### config.mk
export PLATFORM = asap7
export DESIGN_NAME = countdown_timer
export DESIGN_NICKNAME = d
export VERILOG_FILES = /design/src/rtl/countdown_timer_pkg.sv /design/src/rtl/countdown_fsm.sv /design/src/rtl/countdown_timer.sv
export SDC_FILE = /design/constraint.sdc
export NUM_CORES = 1
export LEC_CHECK = 0
export BUFFER_PORTS_ARGS = -buffer_cell BUFx4_ASAP7_75t_R
export CAP_MARGIN = 15
export CORE_MARGIN = 0.75
export CORE_UTILIZATION = 40
export CORNER = TC
export CTS_CLUSTER_SIZE = 10
export DETAILED_ROUTE_END_ITERATION = 12
export GPL_TIMING_DRIVEN = 0
export PLACE_DENSITY_LB_ADDON = 0.2
export SLEW_MARGIN = 10
export SYNTH_ARGS = -nofsm -noshare
export SYNTH_HDL_FRONTEND = slang
export SYNTH_SLANG_ARGS = --single-unit
### constraint.sdc
# times in ps, capacitances in fF
create_clock -name clk -period 610 [get_ports clk]
set_clock_uncertainty 15 [all_clocks]
set_input_delay 30.5 -clock clk [delete_from_list [all_inputs] [get_ports clk]]
set_output_delay 30.5 -clock clk [all_outputs]
set_load 5 [all_outputs]
### src/rtl/countdown_timer_pkg.sv
// Shared constants for the countdown timer: default width and FSM state encodings.
package countdown_timer_pkg;

   localparam int unsigned CDT_WIDTH = 8;

   localparam logic [1:0] CDT_IDLE    = 2'd0;
   localparam logic [1:0] CDT_RUN     = 2'd1;
   localparam logic [1:0] CDT_EXPIRED = 2'd2;

endpackage

### src/rtl/countdown_fsm.sv
// Countdown timer control FSM: state register plus registered busy/done flags.
module countdown_fsm
   import countdown_timer_pkg::*;
(
   input  logic       clk,
   input  logic       Reset,
   input  logic       clr_i,
   input  logic       load_i,
   input  logic       load_zero_i,
   input  logic       stop_i,
   input  logic       start_i,
   input  logic       en_i,
   input  logic       count_nz_i,
   input  logic       count_one_i,
   input  logic       reload_nz_i,
   input  logic       wrap_i,
   output logic [1:0] state_o,
   output logic       busy_o,
   output logic       done_o
);

   logic [1:0] state_q, state_d;
   logic       busy_q, done_q;

   always_comb begin
      state_d = state_q;
      if (clr_i) begin
         state_d = CDT_IDLE;
      end else if (load_i) begin
         state_d = (state_q == CDT_RUN && !load_zero_i) ? CDT_RUN : CDT_IDLE;
      end else if (stop_i) begin
         if (state_q == CDT_RUN) state_d = CDT_IDLE;
      end else if (start_i) begin
         case (state_q)
            CDT_IDLE:    if (count_nz_i) state_d = CDT_RUN;
            CDT_EXPIRED: if (reload_nz_i) state_d = CDT_RUN;
            CDT_RUN:     state_d = CDT_RUN;
            default:     state_d = CDT_IDLE;
         endcase
      end else if (en_i && state_q == CDT_RUN && count_one_i) begin
         state_d = wrap_i ? CDT_RUN : CDT_EXPIRED;
      end else if (state_q == CDT_EXPIRED + 2'd1) begin
         // Unused encoding recovers to IDLE.
         state_d = CDT_IDLE;
      end
   end

   always_ff @(posedge clk or posedge Reset) begin
      if (Reset) begin
         state_q <= CDT_IDLE;
         busy_q  <= 1'b0;
         done_q  <= 1'b0;
      end else begin
         state_q <= state_d;
         busy_q  <= (state_d == CDT_RUN);
         done_q  <= (state_d == CDT_EXPIRED);
      end
   end

   assign state_o = state_q;
   assign busy_o  = busy_q;
   assign done_o  = done_q;

endmodule

### src/rtl/countdown_timer.sv
// Loadable down-counter with one-cycle UF pulse and sticky done.
// Define AUTO_RELOAD_EN to reload from the reload register at zero instead of expiring.
module countdown_timer
   import countdown_timer_pkg::*;
#(
   parameter int unsigned WIDTH = CDT_WIDTH
) (
   input  logic             clk,
   input  logic             Reset,
   input  logic             CLR,
   input  logic             load,
   input  logic [WIDTH-1:0] load_value,
   input  logic             start,
   input  logic             stop,
   input  logic             EN,
   output logic [WIDTH-1:0] count,
   output logic             busy,
   output logic             done,
   output logic             UF
);

   logic [WIDTH-1:0] count_q, count_d;
   logic [WIDTH-1:0] reload_q, reload_d;
   logic             uf_q, uf_d;
   logic [1:0]       state;
   logic             count_nz, count_one, reload_nz, wrap;

   assign count_nz  = (count_q != '0);
   assign count_one = (count_q == WIDTH'(1));
   assign reload_nz = (reload_q != '0);

`ifdef AUTO_RELOAD_EN
   assign wrap = reload_nz;
`else
   assign wrap = 1'b0;
`endif

   always_comb begin
      count_d  = count_q;
      reload_d = reload_q;
      uf_d     = 1'b0;
      if (CLR) begin
         count_d = '0;
      end else if (load) begin
         count_d  = load_value;
         reload_d = load_value;
      end else if (stop) begin
         count_d = count_q;
      end else if (start) begin
         if (state == CDT_EXPIRED && reload_nz) count_d = reload_q;
      end else if (EN && state == CDT_RUN) begin
         if (count_one) begin
            uf_d    = 1'b1;
            count_d = wrap ? reload_q : '0;
         end else if (count_nz) begin
            count_d = count_q - WIDTH'(1);
         end
      end
   end

   always_ff @(posedge clk or posedge Reset) begin
      if (Reset) begin
         count_q  <= '0;
         reload_q <= '0;
         uf_q     <= 1'b0;
      end else begin
         count_q  <= count_d;
         reload_q <= reload_d;
         uf_q     <= uf_d;
      end
   end

   countdown_fsm u_fsm (
      .clk         (clk),
      .Reset       (Reset),
      .clr_i       (CLR),
      .load_i      (load),
      .load_zero_i (load_value == '0),
      .stop_i      (stop),
      .start_i     (start),
      .en_i        (EN),
      .count_nz_i  (count_nz),
      .count_one_i (count_one),
      .reload_nz_i (reload_nz),
      .wrap_i      (wrap),
      .state_o     (state),
      .busy_o      (busy),
      .done_o      (done)
   );

   assign count = count_q;
   assign UF    = uf_q;

endmodule

==> flow_metrics.py, run 1 <==
metrics = {
    "setup_path": {
        "worstSetupEndpointType": "register",
        "arrival_ps": 330,
        "critical_path_required_ps": 628,
        "crit_path_end": "count[7]",
        "rrSetupSlack_ps": 298,
        "crit_fanout": 9,
        "start_kind": "register",
        "r2r-start": "u_fsm.state_o[0]",
        "r2r-end": "count[7]",
        "crit_start": "u_fsm.state_o[0]",
        "reg2reg_depth": 5,
        "worst-setup-path-type": "reg2reg",
    },
    "global_route": {
        "grt-ovfl-total": 0,
        "grt_use_total_pct": 7.72,
        "grt_pass1_wl_um": 750,
        "grt_max_degree": 22,
        "grt_pass1_vias": 1619,
    },
    "drt": {
        "wl_m3_um": 246,
        "wl_m4_um": 30,
        "ant_nets": 0,
        "vias": 1681,
        "avgRoutedWirePerCell_um": 1.79,
        "firstDrtPassIters": 2,
        "initialDrtViolationCount": 21,
        "drc": 0,
        "via_per_inst": 6.47,
        "wl_m2_um": 173,
        "drt-total-wl_um": 466,
    },
    "cells_and_area": {
        "fillers": 258,
        "final_nets": 224,
        "layout-drive-gt1-share_pct": 37.0,
        "final_cell_count_no_fill": 260,
        "diodes": 0,
        "post-route-util_pct": 52.1,
        "syn_to_final_growth_pct": 25.6,
    },
    "sta": {
        "finalHoldViolCount": 0,
        "maxSlewHeadroom_pct": 43.8,
        "fin_crit_ps": 312,
        "drv_slew": 0,
        "rsz0062_at_grt": "no",
        "fin_setup_tns_ps": 0,
        "fmax_ghz": 3.21,
        "finalCritPeriodShare_pct": 51.1,
        "fin_hold_ws_ps": 8.94,
        "setup-violations-final": 0,
        "tightestPinTransition_ps": 180,
    },
    "floorplan": {
        "core_um2": 50.4,
        "rows": 26,
        "die_w_um": 8.73,
        "die_area_um2": 76.2,
        "start_util_pct": 41.5,
        "pin_count": 26,
        "dieHeight_um": 8.73,
    },
    "pwr": {
        "pwr-share-clk_pct": 19.9,
        "powerDensity_nw_per_um2": 3780,
        "p_switching_uw": 37.6,
        "swShare_pct": 37.9,
        "ir_drop_uv": 726,
        "p_seq_share_pct": 39.4,
        "comb_power_share_pct": 40.8,
        "intPower_uw": 61.6,
        "leakage_uw": 0.0189,
    },
    "clock_network": {
        "cts_buffers": 3,
        "cts_root_buf": "BUFx2",
        "cts_setup_buffers": 0,
        "cts-htree-levels": 1,
        "clk_latency_ps": 49,
        "cts_tree": "built",
        "clock_sinks": 21,
        "clockBufferDepth": 2,
        "clk_pin_slew_ps": 37,
    },
    "logic_synthesis": {
        "synthDistinctLibCells": 37,
        "seq_area_frac_synth_pct": 38.1,
        "avgSynthCellArea_um2": 0.133,
        "ys_warn_count": 1,
        "synth_cells": 157,
        "mappedNetlistArea_um2": 20.9,
        "ys_ff_latch": 21,
    },
    "placed_design": {
        "post-place-cells": 253,
        "place.gp.congestion": 0.512,
        "dp.final_hpwl_um": 360,
        "place.port_buffers": 24,
    },
    "outcome": {
        "outcome": "complete, no violations",
    },
    "job": {
        "cap_violations": 0,
    },
    "hold_path": {
        "min_path_type": "in2reg",
    },
}
## stage by stage
stage / power, uW / cell area (um^2) / worst slack (ps)
2_1_floorplan: 70.4 / 21.8 / 336
3_3_place_gp: 79.5 / 25.7 / 311
3_5_place_dp: 80.1 / 25.7 / 308
4_1_cts: 99.4 / 26.3 / 302
5_1_grt: 103 / 26.3 / 290
6_report: 99.2 / 26.3 / 298
## layer usage
metal  track usage, %  up-vias  part of all wire [%]
M2               15.5      926                    37
M4               1.66       20                   6.4
M7                  0        -                     0
M1                  -      643                     -
M6                  0        0                     0
M3               17.3       92                    53
M5               2.65        0                   3.4
## placed cells by master, fill, tap and decap left out, drive strengths merged, types with 5 or more instances in the layout
| cell type | instances |
|---|---|
| AO32 | 5 |
| DFFASRHQN | 21 |
| AO21 | 12 |
| OA211 | 9 |
| OA21 | 9 |
| INV | 26 |
| AND3 | 6 |
| NAND2 | 7 |
| AOI21 | 8 |
| OR3 | 9 |
| TIEHI | 21 |
| AND4 | 8 |
| BUF | 39 |
| AND2 | 6 |
| OR4 | 5 |
## synth_stat cells
cell type    count  share of area (%)
AND2x2           5                2.1
AND2x4           1               0.70
AND3x1           6                2.5
AND4x1           5                2.4
AND4x2           3                1.7
AND5x1           1               0.56
AO211x2          1                1.1
AO21x1          11                4.6
AO21x2           1               0.49
AO22x1           4                2.5
AO32x1           5                2.8
AOI211x1         2                1.7
AOI21x1          8                4.5
AOI22x1          1               0.70
BUFx2            2               0.70
BUFx3            2               0.84
BUFx4            1               0.49
BUFx6f           2                1.4
BUFx8            1               0.84
DFFASRHQNx1     21                 38
INVx1           25                5.2
INVx2            1               0.28
NAND2x1          6                2.5
NAND2x2          1               0.70
NOR2x1           1               0.42
OA211x2          9                5.0
OA21x2           9                4.4
OAI21x1          2                1.1
OR2x2            1               0.42
OR2x4            1               0.56
OR3x1            8                3.3
OR3x2            1               0.49
OR4x1            3                1.5
OR4x2            2                1.1
OR5x1            1               0.56
TIEHIx1          1               0.21
XNOR2x2          2                1.5
## power groups by stage
stage	combinational (uW)	sequential (uW)	clock, uW
after global placement	39.5	40.0	0
after CTS	40.4	39.1	19.9
after floorplan	30.8	39.5	0
after detailed placement	39.9	40.2	0
final	40.4	39.0	19.7
after global routing	42.2	39.4	20.9
## cell families after synthesis
kind of cell | synth area share, %
xor gates and xnor gates | 1.53
and+or+nand+nor | 21.5
DFF | 38.1
buffers and inverters | 9.76
other | 0.209
AOI/OAI and AO/OA | 28.9
## area by class of cell
class / instances / area, um^2 / area share, %
Multi-Input combinational cell: 101 / 10.9 / 41.4
Sequential cell: 21 / 7.96 / 30.3
Tie cell: 21 / 0.919 / 3.50
Timing Repair Buffer: 27 / 2.67 / 10.2
Buffer: 8 / 0.889 / 3.39
Inverter: 26 / 1.15 / 4.39
Tap cell: 52 / 1.52 / 5.77
Clock buffer: 4 / 0.292 / 1.11
## state kept, by name, summed over array words and instances (netlist names)
name / cells
u_fsm.state_o: 2
UF: 1
count: 8
reload_q: 8
u_fsm.busy_o: 1
u_fsm.done_o: 1
## worst min path at each step
stage	startpoint	end	slack, ps	cells after the start
3_5_place_dp	load_value[0]	reload_q[0]	52	2
2_1_floorplan	load_value[0]	reload_q[0]	26	1
6_report	load_value[0]	reload_q[0]	9	3
4_1_cts	load	count[0]	8	3
5_1_grt	load_value[0]	reload_q[0]	8	3
3_3_place_gp	load_value[1]	reload_q[1]	52	2
## repair_timing
action / 4_1_cts / 5_1_grt
hold endpoints to repair: 3 / 0
gates resized for setup: 0 / 0
hold buffers: 3 / 0
setup endpoints to repair: 0 / 0
## worst max-delay path: stages, from the launching register on
cell and delay [ps]:
DFFASRHQNx1 81, INVx1 31, AND4x2 47, AOI22x1 32, OAI21x1 46, AO211x2 44
Note: power is estimated with default switching activity, not from simulation.
==> inputs of run 2 (changes only) <==
==> constraint.sdc (replaced) <==
# times in ps, capacitances in fF
create_clock -name clk -period 300 [get_ports clk]
set_clock_uncertainty 15 [all_clocks]
set_input_delay 15 -clock clk [delete_from_list [all_inputs] [get_ports clk]]
set_output_delay 15 -clock clk [all_outputs]
set_load 5 [all_outputs]
==> run 2 against run 1 <==
Against the previous run:
- the run now ends with negative hold slack unresolved
- register-to-register slack worse by 290 ps
- clock power is 100% higher
- via count is 8.2% higher
- sequential power is 100% higher
- count of clock-buffer cells in the layout stayed put
- first-iteration DRC count is 4.8% higher
- non-clock buffer count is 20 higher
- critical path depth is 2 higher
- largest cell class unchanged
- largest power group unchanged
==> flow_metrics.py, run 2 (synthesized netlist as in run 1, its figures left out) <==
metrics = {
    "setup_path": {
        "critical_path_required_ps": 322,
        "rrSetupSlack_ps": 11,
        "crit_buf_inv": 2,
        "worst-setup-path-type": "reg2reg",
        "arrival_ps": 311,
        "crit_fanout": 8,
        "critical-path-top-delay-family": "compound AO/OA/AOI/OAI gates",
        "worstSetupEndpointType": "register",
        "slowest_delay_ps": 67,
        "reg2reg_depth": 7,
        "path_cells": "BUFx6f, AND4x1, BUFx6f, NAND2x2, AOI22x1, OAI21x1, AO211x2",
        "r2r-start": "count[0]",
        "crit_slowest_cell": "DFFASRHQNx1",
        "r2r-end": "count[7]",
        "start_kind": "register",
        "cpMostUsedCell": "BUFx6f",
    },
    "clock_network": {
        "cts-htree-levels": 1,
        "clockBufferDepth": 2,
        "cts_buffers": 3,
        "cts_resized": 0,
        "clock_sinks": 21,
        "cts_tree": "built",
        "clk_pin_slew_ps": 38,
        "clk_latency_ps": 49,
        "cts_root_buf": "BUFx2",
    },
    "sta": {
        "tightestPinTransition_ps": 184,
        "maxSlewHeadroom_pct": 42.6,
        "finalHoldViolCount": 5,
        "rsz0062_at_grt": "no",
        "setup_slack_ps": 11.0,
        "drv_slew": 0,
        "finalCritPeriodShare_pct": 96.3,
        "setup-violations-final": 0,
        "fin_crit_ps": 289,
        "fmax_ghz": 3.46,
        "fin_hold_ws_ps": -0.819,
    },
    "job": {
        "cap_violations": 0,
    },
    "placed_design": {
        "dp.final_hpwl_um": 360,
        "place.gp.congestion": 0.512,
        "pre_cts_slack_ps": -1.50,
        "place.port_buffers": 24,
    },
    "floorplan": {
        "start_util_pct": 41.5,
        "core_um2": 50.4,
        "die_w_um": 8.73,
        "rows": 26,
        "dieHeight_um": 8.73,
        "die_area_um2": 76.2,
        "pin_count": 26,
    },
    "outcome": {
        "outcome": "complete, but fails checks",
        "violations": "negative hold slack",
    },
    "global_route": {
        "grtUsagem3_pct": 17.6,
        "grt_use_m2_pct": 16.0,
        "use_m4_pct": 1.77,
        "grt_use_total_pct": 7.93,
        "grt_max_degree": 22,
        "grt-ovfl-total": 0,
        "grt_pass1_wl_um": 776,
        "grt_pass1_vias": 1728,
        "grt_most_used_layer": "M3",
    },
    "drt": {
        "avgRoutedWirePerCell_um": 1.76,
        "vias": 1819,
        "drc": 0,
        "initialDrtViolationCount": 22,
        "ant_nets": 0,
        "firstDrtPassIters": 3,
        "via_per_inst": 6.47,
        "drt-total-wl_um": 494,
    },
    "cells_and_area": {
        "layout-drive-gt1-share_pct": 42.4,
        "syn_to_final_growth_pct": 33.7,
        "final_nets": 245,
        "diodes": 0,
        "regArea_um2": 7.96,
        "fillers": 263,
        "multi_input_area_um2": 11.0,
        "final_cell_mix": "INVx1, BUFx4, BUFx2, DFFASRHQNx1, TIEHIx1",
    },
    "pwr": {
        "p_total_uw": 209,
        "p_seq_share_pct": 37.5,
        "powerDensity_nw_per_um2": 7460,
        "comb_power_share_pct": 43.2,
        "leakage_uw": 0.0212,
        "swShare_pct": 37.7,
        "p_switching_uw": 78.7,
        "pwr-share-clk_pct": 19.3,
        "intPower_uw": 130,
        "ir_drop_uv": 1560,
    },
    "hold_path": {
        "min_path_type": "in2async",
    },
}
==> run 2: metrics by stage <==
step / instance area (um^2) / util [%] / hold WS, ps / cells / setup TNS [ps]
after global placement: 25.7 / 51.1 / 36.7 / 253 / 0
after detailed placement: 25.7 / 51.1 / 36.9 / 253 / -2.08
after floorplan: 21.8 / - / 10.7 / 177 / 0
after CTS: 27.6 / 54.7 / 1.90 / 277 / 0
after global routing: 28.0 / 55.5 / 3.19 / 281 / 0
final: 28.0 / 55.5 / -0.819 / 281 / 0
==> run 2: repair_timing <==
item                       in CTS  in global routing
hold endpoints to repair       14                  0
pin swaps                       1                  2
cloned                          0                  1
setup endpoints to repair       4                  5
hold buffers                   16                  0
setup buffers                   4                  3
==> run 2: layer usage <==
| metal | vias up | wire, um |
|---|---|---|
| M5 | 0 | 16 |
| M6 | 0 | 0 |
| M3 | 102 | 256 |
| M1 | 688 | - |
| M4 | 20 | 38 |
| M2 | 1009 | 182 |
| M7 | - | 0 |
==> run 2: layout make-up <==
type                            instances  area share [%]
Tap cell                               52            5.42
Tie cell                               21            3.28
Clock buffer                            4            1.04
Multi-Input combinational cell        102            39.4
Timing Repair Buffer                   47            15.1
Buffer                                  8            3.18
Sequential cell                        21            28.5
Inverter                               26            4.12
==> run 2: worst register-to-register path: stages, from the launching register on <==
cell and delay, ps:
DFFASRHQNx1 67, BUFx6f 25, AND4x1 19, BUFx6f 23, NAND2x2 19, AOI22x1 24
OAI21x1 43, AO211x2 43
==> run 2: how the worst max path moves through the flow <==
stage	from	endpoint	cells past startpoint
floorplan	u_fsm.state_o[0]	count[7]	5
global placement	u_fsm.state_o[0]	count[7]	5
detailed placement	u_fsm.state_o[0]	count[7]	5
CTS	count[2]	count[7]	6
global route	u_fsm.state_o[1]	count[7]	5
finish	count[0]	count[7]	7
==> run 2: power groups by stage <==
stage	Combinational, uW	Clock (uW)	Sequential, uW
floorplan	62.7	0	80.4
detailed placement	81.2	0	81.7
global placement	80.3	0	81.4
global route	93.9	42.7	79.0
CTS	87.2	40.5	78.9
finish	90.2	40.2	78.3
==> inputs of run 3 (changes only) <==
==> constraint.sdc (replaced) <==
# times in ps, capacitances in fF
create_clock -name clk -period 319 [get_ports clk]
set_clock_uncertainty 15 [all_clocks]
set_input_delay 15.95 -clock clk [delete_from_list [all_inputs] [get_ports clk]]
set_output_delay 15.95 -clock clk [all_outputs]
set_load 5 [all_outputs]
==> run 3 against run 2 <==
Against the previous run:
- the flow still finishes with violations (negative hold slack)
- first-iteration DRC count grew 32%
- wire length decreased by 4.7%
- sequential share of layout area up 0.86 points
==> flow_metrics.py, run 3 (synthesized netlist as in run 1, its figures left out) <==
metrics = {
    "sta": {
        "tightestPinTransition_ps": 181,
        "fin_setup_tns_ps": 0,
        "maxSlewHeadroom_pct": 43.5,
        "drv_slew": 0,
        "setup-violations-final": 0,
        "fin_hold_ws_ps": -0.0442,
        "finalHoldViolCount": 2,
        "fin_crit_ps": 309,
        "rsz0062_at_grt": "no",
        "setup_slack_ps": 10.1,
        "fmax_ghz": 3.24,
        "finalCritPeriodShare_pct": 96.8,
    },
    "placed_design": {
        "pre_cts_slack_ps": 17.5,
        "dp.final_hpwl_um": 360,
        "place.gp.congestion": 0.512,
        "place.port_buffers": 24,
    },
    "floorplan": {
        "die_area_um2": 76.2,
        "pin_count": 26,
        "dieHeight_um": 8.73,
        "start_util_pct": 41.5,
        "die_w_um": 8.73,
        "rows": 26,
        "core_um2": 50.4,
    },
    "clock_network": {
        "clock_sinks": 21,
        "cts_buffers": 3,
        "clk_latency_ps": 48,
        "cts_resized": 0,
        "cts-htree-levels": 1,
        "clk_pin_slew_ps": 37,
        "clockBufferDepth": 2,
        "cts_root_buf": "BUFx2",
        "cts_tree": "built",
    },
    "drt": {
        "via_per_inst": 6.29,
        "initialDrtViolationCount": 29,
        "ant_nets": 0,
        "drc": 0,
        "vias": 1712,
        "drt-total-wl_um": 471,
        "avgRoutedWirePerCell_um": 1.73,
        "firstDrtPassIters": 3,
    },
    "pwr": {
        "powerDensity_nw_per_um2": 7100,
        "leakage_uw": 0.0199,
        "ir_drop_uv": 1370,
    },
    "setup_path": {
        "arrival_ps": 327,
        "crit_fanout": 9,
        "worstSetupEndpointType": "register",
        "worst-setup-path-type": "reg2reg",
        "critical_path_required_ps": 337,
        "start_kind": "register",
    },
    "global_route": {
        "grt_pass1_wl_um": 764,
        "grt-ovfl-total": 0,
        "grt_max_degree": 22,
        "grt_use_total_pct": 7.84,
        "grt_pass1_vias": 1683,
    },
    "cells_and_area": {
        "layout-drive-gt1-share_pct": 40.5,
        "final_cell_mix": "INVx1, BUFx4, DFFASRHQNx1, TIEHIx1, BUFx2",
        "diodes": 0,
        "final_nets": 236,
        "syn_to_final_growth_pct": 29.8,
        "fillers": 262,
    },
    "job": {
        "cap_violations": 0,
    },
    "outcome": {
        "violations": "negative hold slack",
        "outcome": "complete, but fails checks",
    },
    "hold_path": {
        "min_path_type": "in2async",
    },
}
run 3: cell count changes in the layout (fill, tap and decap cells not counted):
cell     before  now
BUFx2        22   20
BUFx3         9    3
AOI22x1       2    1
run 3: worst paths after layout:
path	cells past startpoint	slack, ps	endpoint	from
max	6	10	count[7]	count[1]
max in group asynchronous	2	257	reload_q[2]	Reset
max reg2reg	6	10	count[7]	count[1]
min	2	-0.04	u_fsm.state_o[1]	Reset
min in group clk	4	1	u_fsm.done_o	stop
min reg2reg	2	62	reload_q[4]	reload_q[4]
run 3: power by group:
group          switching, uW  total, uW  internal [uW]
registers               7.54       74.6           67.0
logic                   40.3       80.7           40.4
clock network           24.6       37.4           12.8
run 3: worst max-delay path, stage by stage (launching register included):
cell	delay, ps
DFFASRHQNx1	88
AND4x1	30
BUFx6f	22
NAND2x2	14
AOI22x1	28
OAI21x1	50
AO211x2	44
run 3: what timing repair did:
item / CTS / global route
setup buffers: 0 / 1
hold buffers: 14 / 0
setup endpoints to repair: 0 / 1
hold endpoints to repair: 12 / 0
run 3: layout make-up:
class | instances | area (um^2) | area share, %
repair buffers | 39 | 3.56 | 13.1
clock buffers | 4 | 0.292 | 1.07
plain buffers | 8 | 0.889 | 3.28
inverters | 26 | 1.15 | 4.24
multi-input cells | 101 | 10.9 | 40.0
flip-flops and latches | 21 | 7.96 | 29.3
tie cells | 21 | 0.919 | 3.38
well taps | 52 | 1.52 | 5.59
run 3: per-layer routing:
layer	part of all wire (%)	global-route usage [%]	wire (um)
M7	0	0	0
M5	3.2	2.59	15
M4	8.1	1.72	38
M2	36	15.9	171
M6	0	0	0
M3	52	17.5	246
run 3: through the flow:
step	instance area, um^2	hold WS, ps	total power, uW	instances	util (%)
2_1_floorplan	21.8	11.6	135	177	-
3_3_place_gp	25.7	37.6	152	253	51.1
3_5_place_dp	25.7	37.9	153	253	51.1
4_1_cts	27.1	0.333	193	271	53.7
5_1_grt	27.1	0.589	200	272	53.8
6_report	27.1	-0.0442	193	272	53.8
